## config.mk

```make
export PLATFORM = ihp-sg13g2
export DESIGN_NAME = branch_resolve
export DESIGN_NICKNAME = d
export VERILOG_FILES = /design/src/rtl/branch_resolve.sv
export SDC_FILE = /design/constraint.sdc
export NUM_CORES = 1
export LEC_CHECK = 0
export ABC_CLOCK_PERIOD_IN_PS = 2100
export BUFFER_PORTS_ARGS = -buffer_cell sg13g2_buf_4
export CELL_PAD_IN_SITES_DETAIL_PLACEMENT = 1
export CELL_PAD_IN_SITES_GLOBAL_PLACEMENT = 2
export CORE_MARGIN = 20
export CORE_UTILIZATION = 39
export CTS_BUF_LIST = sg13g2_buf_8
export DETAILED_ROUTE_END_ITERATION = 16
export HOLD_SLACK_MARGIN = 0.05
export PLACE_DENSITY = 0.82
export REMOVE_ABC_BUFFERS = 1
export SKIP_CTS_REPAIR_TIMING = 1
export SYNTH_ARGS = -nofsm -noshare
export SYNTH_HDL_FRONTEND = slang
export SYNTH_SLANG_ARGS = --single-unit
export TNS_END_PERCENT = 100
```

## constraint.sdc

```tcl
create_clock -name clk -period 2.1 [get_ports clk]
set_clock_uncertainty 0.2 [all_clocks]
set_input_delay 0.42 -clock clk [delete_from_list [all_inputs] [get_ports clk]]
set_output_delay 0.42 -clock clk [all_outputs]
set_load 0.02 [all_outputs]
```

## src/rtl/branch_resolve.sv

```systemverilog
// Branch resolution in ID: prediction FIFO, miss detection and PC-stage feedback.
// Optional statistics counters are built when BRANCH_STAT_EN is defined.
module branch_resolve #(
    parameter int ADDR_WIDTH = 32,
    parameter int GHR_WIDTH  = 10,
    parameter int DEPTH      = 4,
    parameter int FALLTHRU   = 8
) (
    input  logic                  clk,
    input  logic                  rst,
    input  logic                  pred_valid,
    input  logic [ADDR_WIDTH-1:0] pred_pc,
    input  logic                  pred_taken,
    input  logic [GHR_WIDTH-1:0]  pred_index,
    input  logic [ADDR_WIDTH-1:0] pred_target,
    output logic                  pred_full,
    input  logic                  id_valid,
    input  logic                  id_is_branch,
    input  logic                  id_is_jump,
    input  logic                  id_cond,
    input  logic [ADDR_WIDTH-1:0] id_target,
    output logic                  is_branch_out,
    output logic                  is_jump_out,
    output logic                  is_taken_out,
    output logic                  is_miss_out,
    output logic [GHR_WIDTH-1:0]  last_pht_index,
    output logic [ADDR_WIDTH-1:0] inst_pc,
    output logic [ADDR_WIDTH-1:0] target_out,
    output logic [ADDR_WIDTH-1:0] redirect_pc,
    output logic                  flush_out,
    output logic                  underflow_err,
    output logic [31:0]           branch_cnt,
    output logic [31:0]           miss_cnt
);

    localparam int PW = $clog2(DEPTH);
    localparam logic [PW:0] PTR_ONE = {{PW{1'b0}}, 1'b1};
    localparam logic [ADDR_WIDTH-1:0] FT = ADDR_WIDTH'(FALLTHRU);

    typedef struct packed {
        logic [ADDR_WIDTH-1:0] pc;
        logic                  taken;
        logic [GHR_WIDTH-1:0]  index;
        logic [ADDR_WIDTH-1:0] target;
    } entry_t;

    entry_t                mem_q [DEPTH];
    logic [PW:0]           wr_q, wr_d, rd_q, rd_d;
    logic                  empty, full, push, pop;
    logic                  ctrl, act_taken, miss;
    entry_t                head;
    logic [ADDR_WIDTH-1:0] redir;

    always_comb begin
        empty = (wr_q == rd_q);
        full  = (wr_q[PW] != rd_q[PW]) &&
                (wr_q[PW-1:0] == rd_q[PW-1:0]);
        pop   = id_valid && !empty;
        head  = empty ? '0 : mem_q[rd_q[PW-1:0]];
        ctrl      = id_is_branch || id_is_jump;
        act_taken = id_is_jump || id_cond;
        miss = 1'b0;
        if (id_valid) begin
            if (ctrl)
                miss = (act_taken != head.taken) ||
                       (act_taken && (head.target != id_target));
            else
                miss = head.taken;
        end
        // A pop frees a slot in the same cycle, so a full FIFO may still accept
        push  = pred_valid && (!full || pop) && !miss;
        redir = (ctrl && act_taken) ? id_target : head.pc + FT;
        wr_d  = wr_q;
        rd_d  = rd_q;
        if (miss) begin
            wr_d = '0;
            rd_d = '0;
        end else begin
            if (push) wr_d = wr_q + PTR_ONE;
            if (pop)  rd_d = rd_q + PTR_ONE;
        end
    end

    assign pred_full = full;

    always_ff @(posedge clk) begin
        if (push)
            mem_q[wr_q[PW-1:0]] <= '{pred_pc, pred_taken, pred_index, pred_target};
    end

    always_ff @(posedge clk) begin
        if (!rst) begin
            wr_q           <= '0;
            rd_q           <= '0;
            is_branch_out  <= 1'b0;
            is_jump_out    <= 1'b0;
            is_taken_out   <= 1'b0;
            is_miss_out    <= 1'b0;
            flush_out      <= 1'b0;
            underflow_err  <= 1'b0;
            last_pht_index <= '0;
            inst_pc        <= '0;
            target_out     <= '0;
            redirect_pc    <= '0;
        end else begin
            wr_q          <= wr_d;
            rd_q          <= rd_d;
            is_branch_out <= id_valid && id_is_branch;
            is_jump_out   <= id_valid && id_is_jump;
            is_taken_out  <= id_valid && ctrl && act_taken;
            is_miss_out   <= miss;
            flush_out     <= miss;
            underflow_err <= id_valid && empty;
            if (id_valid) begin
                last_pht_index <= head.index;
                inst_pc        <= head.pc;
                target_out     <= id_target;
                redirect_pc    <= redir;
            end
        end
    end

`ifdef BRANCH_STAT_EN
    logic [31:0] bcnt_q, mcnt_q;

    always_ff @(posedge clk) begin
        if (!rst) begin
            bcnt_q <= '0;
            mcnt_q <= '0;
        end else begin
            if (id_valid && ctrl) bcnt_q <= bcnt_q + 32'd1;
            if (miss)             mcnt_q <= mcnt_q + 32'd1;
        end
    end

    assign branch_cnt = bcnt_q;
    assign miss_cnt   = mcnt_q;
`else
    assign branch_cnt = '0;
    assign miss_cnt   = '0;
`endif

endmodule

```

==> flow_summary.yaml, run 1 <==
synthesis:
  synth.cell_area_um2: 36710
  yosys_warnings: 1
  ys_ff_latch: 419
  seq_area_frac_synth: 0.5592
  netlist_instances: 1544
  syn_area_per_cell_um2: 23.77
  synth_cell_type_count: 35
clock_network:
  insertion_delay_ns: 0.33
  htree_num_levels: 3
  clock-root-buffer: "buf_8"
  cts.clk_slew.worst_paths_ns: 0.04
  clkSinkCount: 419
  cts_made_buffers: 62
  max-clock-path-buffers: 3
  cts_tree: "built"
cells_and_area:
  layout_commonest_cell: "tiehi"
  area_delta_synth_final_pct: 34.06
  final_cell_mix: "tiehi, dfrbpq_1, mux2_1, buf_4, buf_1"
  fin_nets: 2677
  instances_no_fill: 2566
  layout-drive-gt1-share: 0.1754
  n_antenna_cell: 0
  fin_area_um2: 49210
placement:
  place_congestion: 0.5794
  place.detailed.hpwl_mm: 72.00
  place_inst: 2391
  port_buffers: 226
  place_area_um2: 44480
  place_ws_ns: -0.5848
global_routing:
  grt_pass1_vias: 15440
  grt_max_degree: 9
  grt_first_pass_wirelength_mm: 126.8
  overflow: 0
  grt_use_total: 0.09288
  grt_antenna_before_repair: 0
flow_run:
  drv_cap: 0
power:
  peakVddDrop_mv: 7.065
  intPower_uw: 17230
  total_power_uw: 21390
  cellPowerDensity_nw_per_um2: 434.8
  pwr-share-comb: 0.165
  power_frac_clock: 0.204
  leakage_uw: 2.874
  sw_frac_of_total: 0.1946
  seq_power_share: 0.631
  p_sw_uw: 4163
critical_path:
  cp-start-kind: "register"
  max_stage_delay_ns: 0.27
  path_buf_inv: 7
  crit_arrival_ns: 2.59
  path_class: "reg -> reg"
  crit_path_max_fanout: 8
  cp_slowest_cell: "mux4_1"
  ff2ff_path_depth: 14
  reg2reg_slack_ns: -0.48
  required_ns: 2.10
  cp_top_family: "buffers and inverters"
  cp-end-kind: "register"
  crit_chain: "buf_8 > buf_4 > mux4_1 > xor2_1 > nor4_1 > buf_2 > nand4_1 > nor4_2 > o21ai_1 > buf_4 > buf_8 > buf_16 > buf_16 > mux2_1"
  r2r-end: "mem_q[1][28]"
sta:
  period_share: 1.230
  report.final.setup_viol: 327
  finalMaxSlewViolations: 0
  period_minus_slack_ns: 2.583
  hold_viol: 0
  relSlewSlack: 0.8835
  drv_fanout: 0
  layout_setup_ws_ns: -0.4834
  worst_pin_slew_ns: 0.2920
  fmax_mhz: 387.1
  rsz0062_at_grt: "yes"
die:
  taps: 0
  die_h_um: 346.8
  die-area_um2: 120300
  dieWidth_um: 346.8
  core-area_um2: 92610
  start_util: 0.3964
  pin_count: 291
  row_count: 80
run_status:
  violations: "setup timing"
  status: "finished with violations"
route:
  routed_wl_mm: 90.15
  drc: 0
  first_iter_violations: 544
  post_drt_wl_per_cell_um: 35.13
  firstDrtPassIters: 4
  vias: 14220
  viasPerCell: 5.543
  antenna_left: 0
min_path:
  min_to: "inst_pc[13]"
  whs_path_depth: 2
  hp-start: "inst_pc[13]"
  hp-class: "reg -> reg"
[logic make-up after synthesis]
family,count (synthesis),share of synthesized area
buf+inv,246,0.08275
other cells,2,0.0003955
compound gates,176,0.04695
mux,380,0.2286
xor+xnor,44,0.01740
simple gates,277,0.06466
flops,419,0.5592
[cell usage after synthesis]
cell      instances  share of area
buf_4            17         0.0067
buf_8            11         0.0071
nand4_1          16         0.0047
buf_2            10         0.0025
a22oi_1          60          0.018
inv_1            54         0.0080
o21ai_1          54          0.013
nor2b_1           7         0.0017
or3_1             9         0.0031
nor4_1            5         0.0015
and3_2            2        0.00069
buf_16           27          0.033
nand3_1          20         0.0049
dfrbpq_1        419           0.56
a21oi_1          57          0.014
and4_1            3         0.0012
nor3_2            1        0.00044
buf_1           127          0.025
and3_1            1        0.00035
a221oi_1          1        0.00040
xnor2_1          23         0.0091
and2_1           10         0.0025
tiehi             1        0.00020
tielo             1        0.00020
nand3b_1          7         0.0024
nor4_2            4         0.0024
nand2_1         128          0.025
xor2_1           21         0.0083
or2_1             1        0.00025
nor3_1            9         0.0022
a21o_1            4         0.0014
nor2_1           49         0.0097
mux2_1          305           0.15
mux4_1           75          0.078
nand2b_1          5         0.0012
[worst reg2reg max path, stage delays in order (launching register included)]
cell	delay (ns)
dfrbpq_2	0.20
buf_8	0.09
buf_4	0.16
mux4_1	0.27
xor2_1	0.11
nor4_1	0.20
buf_2	0.14
nand4_1	0.16
nor4_2	0.27
o21ai_1	0.14
buf_4	0.12
buf_8	0.08
buf_16	0.09
buf_16	0.09
mux2_1	0.14
[metal layers]
layer | vias up | track usage | share of wire | wire length (um)
Metal1 | 7400 | - | - | -
Metal2 | 6664 | 0.2240 | 0.54 | 48880
Metal3 | 160 | 0.1534 | 0.44 | 40010
Metal4 | 0 | 0.0008042 | 0.014 | 1256
Metal5 | - | 0 | 0 | 0
[per-stage QoR]
step | setup TNS [ns] | hold slack, ns | util
floorplan | -1526.24 | 0.09943 | -
global placement | -145.05 | 0.07724 | 0.4803
detailed placement | -156.19 | 0.08549 | 0.4803
CTS | -162.33 | 0.03465 | 0.4972
global route | -164.17 | 0.04910 | 0.5314
finish | -132.99 | 0.09141 | 0.5314
[power groups by stage]
| stage | clock network, uW | logic [uW] | registers (uW) |
|---|---|---|---|
| floorplan | 0 | 2100 | 13500 |
| global placement | 0 | 3140 | 13600 |
| detailed placement | 0 | 3230 | 13600 |
| CTS | 4400 | 3260 | 13500 |
| global route | 4690 | 3790 | 13600 |
| finish | 4360 | 3530 | 13500 |
[registers in the layout, summed over array words and instances, names as in the netlist, named ones only]
| signal | count |
|---|---|
| mem_q | 300 |
| inst_pc | 32 |
| redirect_pc | 32 |
| target_out | 32 |
| last_pht_index | 10 |
| rd_q | 3 |
| wr_q | 3 |
| flush_out | 1 |
| is_branch_out | 1 |
| is_jump_out | 1 |
| is_taken_out | 1 |
| underflow_err | 1 |
[area by class of cell]
type	count	area (um2)
Fill cell	5662	43400
Inverter	54	293.9
Clock buffer	66	1557
Timing Repair Buffer	666	10190
Sequential cell	419	20530
Tie cell	483	3505
Clock inverter	1	7.258
Multi-Input combinational cell	877	13130
[worst max path at each step]
| stage | from | end | slack (ns) | depth (start not counted) |
|---|---|---|---|---|
| finish | register | mem_q[1][28] | -0.48 | 14 |
| global placement | register | mem_q[1][36] | -0.54 | 13 |
| CTS | register | mem_q[1][33] | -0.60 | 13 |
| floorplan | register | mem_q[0][0] | -4.65 | 8 |
| global route | register | mem_q[1][59] | -0.57 | 16 |
| detailed placement | register | mem_q[1][33] | -0.58 | 13 |
Power figures use the tool's default switching activity.
==> inputs of run 2 (changes only) <==
--- a/config.mk
+++ b/config.mk
@@ -16,7 +16,6 @@
 export HOLD_SLACK_MARGIN = 0.05
 export PLACE_DENSITY = 0.82
 export REMOVE_ABC_BUFFERS = 1
-export SKIP_CTS_REPAIR_TIMING = 1
 export SYNTH_ARGS = -nofsm -noshare
 export SYNTH_HDL_FRONTEND = slang
 export SYNTH_SLANG_ARGS = --single-unit
==> run 2 against run 1 <==
The run still ends with setup timing unresolved. Setup slack better by 0.054 ns. First-iteration DRC count up 0.55%. Core utilization about the same. Worst hold slack about the same. Combinational power about the same. Final cell count about the same. Sequential cell count unchanged. Via count down 0.32%. Register-to-register slack better by 0.05 ns. Non-clock buffer count down 1. Critical path depth unchanged. Die area unchanged. Highest routed layer unchanged.
==> flow_summary.yaml, run 2 (synthesis results as in run 1) <==
critical_path:
  cp-start-kind: "register"
  path_class: "reg -> reg"
  crit_chain: "buf_8 > buf_8 > mux4_1 > xor2_1 > nor4_2 > buf_2 > nand4_1 > nor4_2 > buf_2 > o21ai_1 > buf_8 > buf_1 > buf_8 > mux2_1"
  ff2ff_path_depth: 14
  crit_path_max_fanout: 7
  cp_slowest_cell: "mux4_1"
  r2r-end: "mem_q[3][16]"
  cp-end-kind: "register"
  reg2reg_slack_ns: -0.43
  crit_arrival_ns: 2.53
  required_ns: 2.10
  path_common_cell: "buf_8"
  cp-endpoint: "mem_q[3][16]"
  max_stage_delay_ns: 0.23
cells_and_area:
  area_delta_synth_final_pct: 34.03
  largest_register_ffs: 300
  seqCellArea_um2: 20530
  fillers: 5663
  layout_commonest_cell: "tiehi"
  multi_input_area_um2: 13180
  n_antenna_cell: 0
  layout-drive-gt1-share: 0.1809
  final_cell_mix: "tiehi, dfrbpq_1, mux2_1, buf_4, buf_1"
  fin_nets: 2676
global_routing:
  grt_max_degree: 9
  grt_use_total: 0.09413
  grt_antenna_before_repair: 0
  grt_pass1_vias: 15600
  overflow: 0
  grt_first_pass_wirelength_mm: 128.6
sta:
  period_minus_slack_ns: 2.529
  fmax_mhz: 395.4
  finalMaxSlewViolations: 0
  worst_pin_slew_ns: 0.2956
  period_share: 1.204
  layout_setup_ws_ns: -0.4294
  worst_hold_slack_ns: 0.09106
  hold_viol: 0
  rsz0062_at_grt: "yes"
  report.final.setup_viol: 329
  drv_fanout: 0
  relSlewSlack: 0.8821
die:
  die_h_um: 346.8
  start_util: 0.3964
  row_count: 80
  dieWidth_um: 346.8
  die-area_um2: 120300
  core-area_um2: 92610
  pin_count: 291
  taps: 0
power:
  leakage_uw: 2.874
  peakVddDrop_mv: 7.027
  total_power_uw: 21390
  cellPowerDensity_nw_per_um2: 434.8
run_status:
  status: "finished with violations"
  violations: "setup timing"
route:
  wl_metal2_mm: 48.38
  routed_wl_mm: 90.09
  wl_metal4_mm: 1.896
  drc: 0
  first_iter_violations: 547
  antenna_left: 0
  viasPerCell: 5.528
  post_drt_wl_per_cell_um: 35.12
  vias: 14180
  firstDrtPassIters: 4
  metal3_length_mm: 39.82
placement:
  place.detailed.hpwl_mm: 72.00
  port_buffers: 226
  place_congestion: 0.5794
flow_run:
  drv_cap: 0
clock_network:
  insertion_delay_ns: 0.33
  cts.clk_slew.worst_paths_ns: 0.04
  cts_made_buffers: 62
  cts_tree: "built"
  clock-root-buffer: "buf_8"
  clkSinkCount: 419
  htree_num_levels: 3
  max-clock-path-buffers: 3
min_path:
  whs_path_depth: 2
  hp-class: "reg -> reg"
==> run 2: cell types whose count changed in the layout (fill, tap and decap cells not counted), sizes merged <==
cell	before	now
buf	662	663
dlygate4sd3	70	68
==> run 2: final cells by class <==
cell class | instances | area share
flip-flops and latches | 419 | 0.4173
multi-input cells | 877 | 0.2678
repair buffers | 665 | 0.2059
tie cells | 483 | 0.07125
clock buffers | 66 | 0.03164
inverters | 54 | 0.005975
clock inverters | 1 | 0.0001475
==> run 2: repair_timing <==
action,4_1_cts,5_1_grt
endpoints found under the setup margin,331,332
setup buffers,18,25
resized for setup,97,64
pin swaps,13,17
hold endpoints to repair,5,160
hold buffers,5,63
==> run 2: worst min path at each step <==
stage	start	endpoint	slack [ns]
floorplan	mem_q[1][0]	mem_q[1][0]	0.1
global placement	inst_pc[8]	inst_pc[8]	0.08
detailed placement	inst_pc[13]	inst_pc[13]	0.09
CTS	pred_index[8]	mem_q[3][40]	0.05
global route	pred_pc[2]	mem_q[0][45]	0.05
finish	inst_pc[13]	inst_pc[13]	0.09
==> run 2: power breakdown <==
group          internal, uW  switching, uW
clock                  2310           2050
combinational          2010           1520
sequential            12900            592
==> run 2: through the flow <==
step	cells	TNS (ns)	setup slack, ns	util	area [um2]
2_1_floorplan	1833	-1526.24	-4.655	-	37450
6_report	2565	-123.25	-0.4294	0.5313	49200
5_1_grt	2565	-168.82	-0.5864	0.5313	49200
3_5_place_dp	2391	-156.19	-0.5848	0.4803	44480
3_3_place_gp	2391	-145.05	-0.5393	0.4803	44480
4_1_cts	2481	-93.30	-0.3428	0.5112	47340
==> run 2: critical path: cells and delay by family, from the launching register on <==
| kind | cells | cell delay (ns) |
|---|---|---|
| compound gates | 1 | 0.13 |
| flops | 1 | 0.21 |
| simple gates | 3 | 0.59 |
| mux | 2 | 0.36 |
| xor+xnor | 1 | 0.12 |
| buf+inv | 7 | 0.79 |
==> run 2: layer usage <==
metal   GRT usage  share of wire
Metal2     0.2277           0.54
Metal5          0              0
Metal4   0.002308          0.021
Metal3     0.1537           0.44
==> inputs of run 3 (changes only) <==
--- a/config.mk
+++ b/config.mk
@@ -5,7 +5,7 @@
 export SDC_FILE = /design/constraint.sdc
 export NUM_CORES = 1
 export LEC_CHECK = 0
-export ABC_CLOCK_PERIOD_IN_PS = 2100
+export ABC_CLOCK_PERIOD_IN_PS = 2200
 export BUFFER_PORTS_ARGS = -buffer_cell sg13g2_buf_4
 export CELL_PAD_IN_SITES_DETAIL_PLACEMENT = 1
 export CELL_PAD_IN_SITES_GLOBAL_PLACEMENT = 2
@@ -14,6 +14,7 @@
 export CTS_BUF_LIST = sg13g2_buf_8
 export DETAILED_ROUTE_END_ITERATION = 16
 export HOLD_SLACK_MARGIN = 0.05
+export MAX_ROUTING_LAYER = Metal4
 export PLACE_DENSITY = 0.82
 export REMOVE_ABC_BUFFERS = 1
 export SYNTH_ARGS = -nofsm -noshare
==> constraint.sdc (replaced) <==
create_clock -name clk -period 2.2 [get_ports clk]
set_clock_uncertainty 0.2 [all_clocks]
set_input_delay 0.44 -clock clk [delete_from_list [all_inputs] [get_ports clk]]
set_output_delay 0.44 -clock clk [all_outputs]
set_load 0.02 [all_outputs]
==> run 3 against run 2 <==
Final cell count is 3.2% lower. The run still ends with setup timing unresolved. Critical path type unchanged. Register-to-register slack better by 0.06 ns. Cell area is 1.7% lower. Clock-buffer cell count stayed put. Worst hold slack worse by 0.0021 ns. Clock power is 4.6% lower. Setup slack better by 0.065 ns. Critical path depth is 1 higher. Sequential cell count stayed put. Critical endpoint is now mem_q[2][31]. Combinational power is 6.5% lower. Largest power group unchanged. Sequential share of layout area is 0.71 points higher. Via count is 2.8% lower.
==> flow_summary.yaml, run 3 (synthesis results as in run 1) <==
run_status:
  violations: "setup timing"
  status: "finished with violations"
min_path:
  whs_path_depth: 2
  hp-class: "reg -> reg"
  hp-start: "inst_pc[8]"
  min_to: "inst_pc[8]"
route:
  routed_wl_mm: 87.83
  post_drt_wl_per_cell_um: 35.37
  drc: 0
  antenna_left: 0
  firstDrtPassIters: 4
  first_iter_violations: 579
  viasPerCell: 5.548
  vias: 13780
die:
  pin_count: 291
  row_count: 80
  start_util: 0.3964
  die-area_um2: 120300
  dieWidth_um: 346.8
  taps: 0
  core-area_um2: 92610
  die_h_um: 346.8
sta:
  hold_viol: 0
  layout_setup_ws_ns: -0.3646
  period_minus_slack_ns: 2.565
  fmax_mhz: 389.9
  finalMaxSlewViolations: 0
  relSlewSlack: 0.8068
  drv_fanout: 0
  worst_pin_slew_ns: 0.4844
  report.final.setup_viol: 325
  rsz0062_at_grt: "yes"
  period_share: 1.166
power:
  intPower_uw: 16420
  sw_frac_of_total: 0.1926
  power_frac_clock: 0.205
  seq_power_share: 0.633
  peakVddDrop_mv: 5.446
  cellPowerDensity_nw_per_um2: 420.4
  pwr-share-comb: 0.162
  p_sw_uw: 3916
  leakage_uw: 2.937
flow_run:
  drv_cap: 0
placement:
  place_congestion: 0.7062
  place.detailed.hpwl_mm: 70.41
  port_buffers: 226
  place_area_um2: 43780
cells_and_area:
  largest_register_ffs: 300
  final_cell_mix: "tiehi, dfrbpq_1, mux2_1, buf_4, buf_1"
  layout_commonest_cell: "tiehi"
  final_util: 0.5224
  n_antenna_cell: 0
  fin_nets: 2594
  layout-drive-gt1-share: 0.1929
  fin_area_um2: 48380
  area_delta_synth_final_pct: 31.79
critical_path:
  required_ns: 2.21
  ff2ff_path_depth: 15
  reg2reg_slack_ns: -0.36
  path_buf_inv: 7
  max_stage_delay_ns: 0.27
  path_class: "reg -> reg"
  cp_slowest_cell: "mux4_1"
  crit_chain: "buf_2 > buf_8 > buf_16 > buf_1 > mux4_1 > xnor2_1 > nor4_1 > a21o_1 > nand4_1 > nor4_2 > buf_2 > o21ai_1 > buf_8 > buf_4 > mux2_1"
  r2r-end: "mem_q[2][31]"
  crit_arrival_ns: 2.57
  crit_path_max_fanout: 8
  cp-end-kind: "register"
  cp-start-kind: "register"
  cp_top_family: "buffers and inverters"
global_routing:
  grt_pass1_vias: 15450
  grt_first_pass_wirelength_mm: 127.3
  grt_use_total: 0.1287
  grt_max_degree: 9
  grt_antenna_before_repair: 0
  overflow: 0
clock_network:
  htree_num_levels: 3
  cts.clk_slew.worst_paths_ns: 0.04
  cts_made_buffers: 62
  max-clock-path-buffers: 3
  cts_tree: "built"
  insertion_delay_ns: 0.34
  clkSinkCount: 419
  clock-root-buffer: "buf_8"
## run 3: layout make-up
cell class                 count  area (um2)
fill                        5651       44230
sequential                   419       20530
multi-input combinational    877       13210
timing repair buffer         583        9275
tie                          483        3505
clock buffer                  66        1557
inverter                      54       293.9
clock inverter                 1       7.258
## run 3: layer usage
metal   vias up  share of wire  wire (um)  global-route usage
Metal3      129           0.45      39550              0.1545
Metal4        0          0.017       1450            0.001573
Metal1     7234              -          -                   -
Metal5        -              0          0                   -
Metal2     6412           0.53      46830              0.2233
## run 3: what timing repair did
| action | CTS | global route |
|---|---|---|
| cloned | 0 | 0 |
| endpoints found under the setup margin | 332 | 326 |
| endpoints found under the hold margin | 1 | 18 |
| pin swaps | 29 | 21 |
| gates resized for setup | 171 | 54 |
| setup buffers | 28 | 44 |
| hold buffers | 1 | 13 |
## run 3: through the flow
step	cells	hold WS, ns	worst slack, ns	power, uW	TNS [ns]
after floorplan	1833	0.09943	-4.555	14850	-1487.94
after global placement	2350	0.07761	-0.3883	15860	-100.88
after detailed placement	2350	0.08254	-0.4612	16000	-123.79
after CTS	2443	0.06608	-0.3060	20300	-75.44
after global routing	2483	0.05048	-0.4957	21020	-140.62
final	2483	0.08900	-0.3646	20340	-97.48
## run 3: worst max path at each step
stage / endpoint / from / slack (ns) / depth (start not counted)
floorplan: mem_q[0][0] / register / -4.55 / 8
global placement: mem_q[1][23] / register / -0.39 / 12
detailed placement: mem_q[1][8] / register / -0.46 / 13
CTS: mem_q[2][41] / register / -0.31 / 14
global route: mem_q[2][66] / register / -0.50 / 14
finish: mem_q[2][31] / register / -0.36 / 15
## run 3: worst register-to-register path, stage delays in order (launching register included)
cell and delay (ns):
dfrbpq_2 0.20, buf_2 0.08, buf_8 0.07, buf_16 0.07, buf_1 0.09, mux4_1 0.27, xnor2_1 0.11, nor4_1 0.16
a21o_1 0.17, nand4_1 0.14, nor4_2 0.18, buf_2 0.14, o21ai_1 0.15, buf_8 0.16, buf_4 0.11, mux2_1 0.14
## run 3: power groups by stage
stage / combinational (uW) / sequential (uW) / clock (uW)
after detailed placement: 3010 / 13000 / 0
after floorplan: 2010 / 12800 / 0
after CTS: 3220 / 12900 / 4200
final: 3300 / 12900 / 4160
after global placement: 2940 / 12900 / 0
after global routing: 3570 / 13000 / 4470
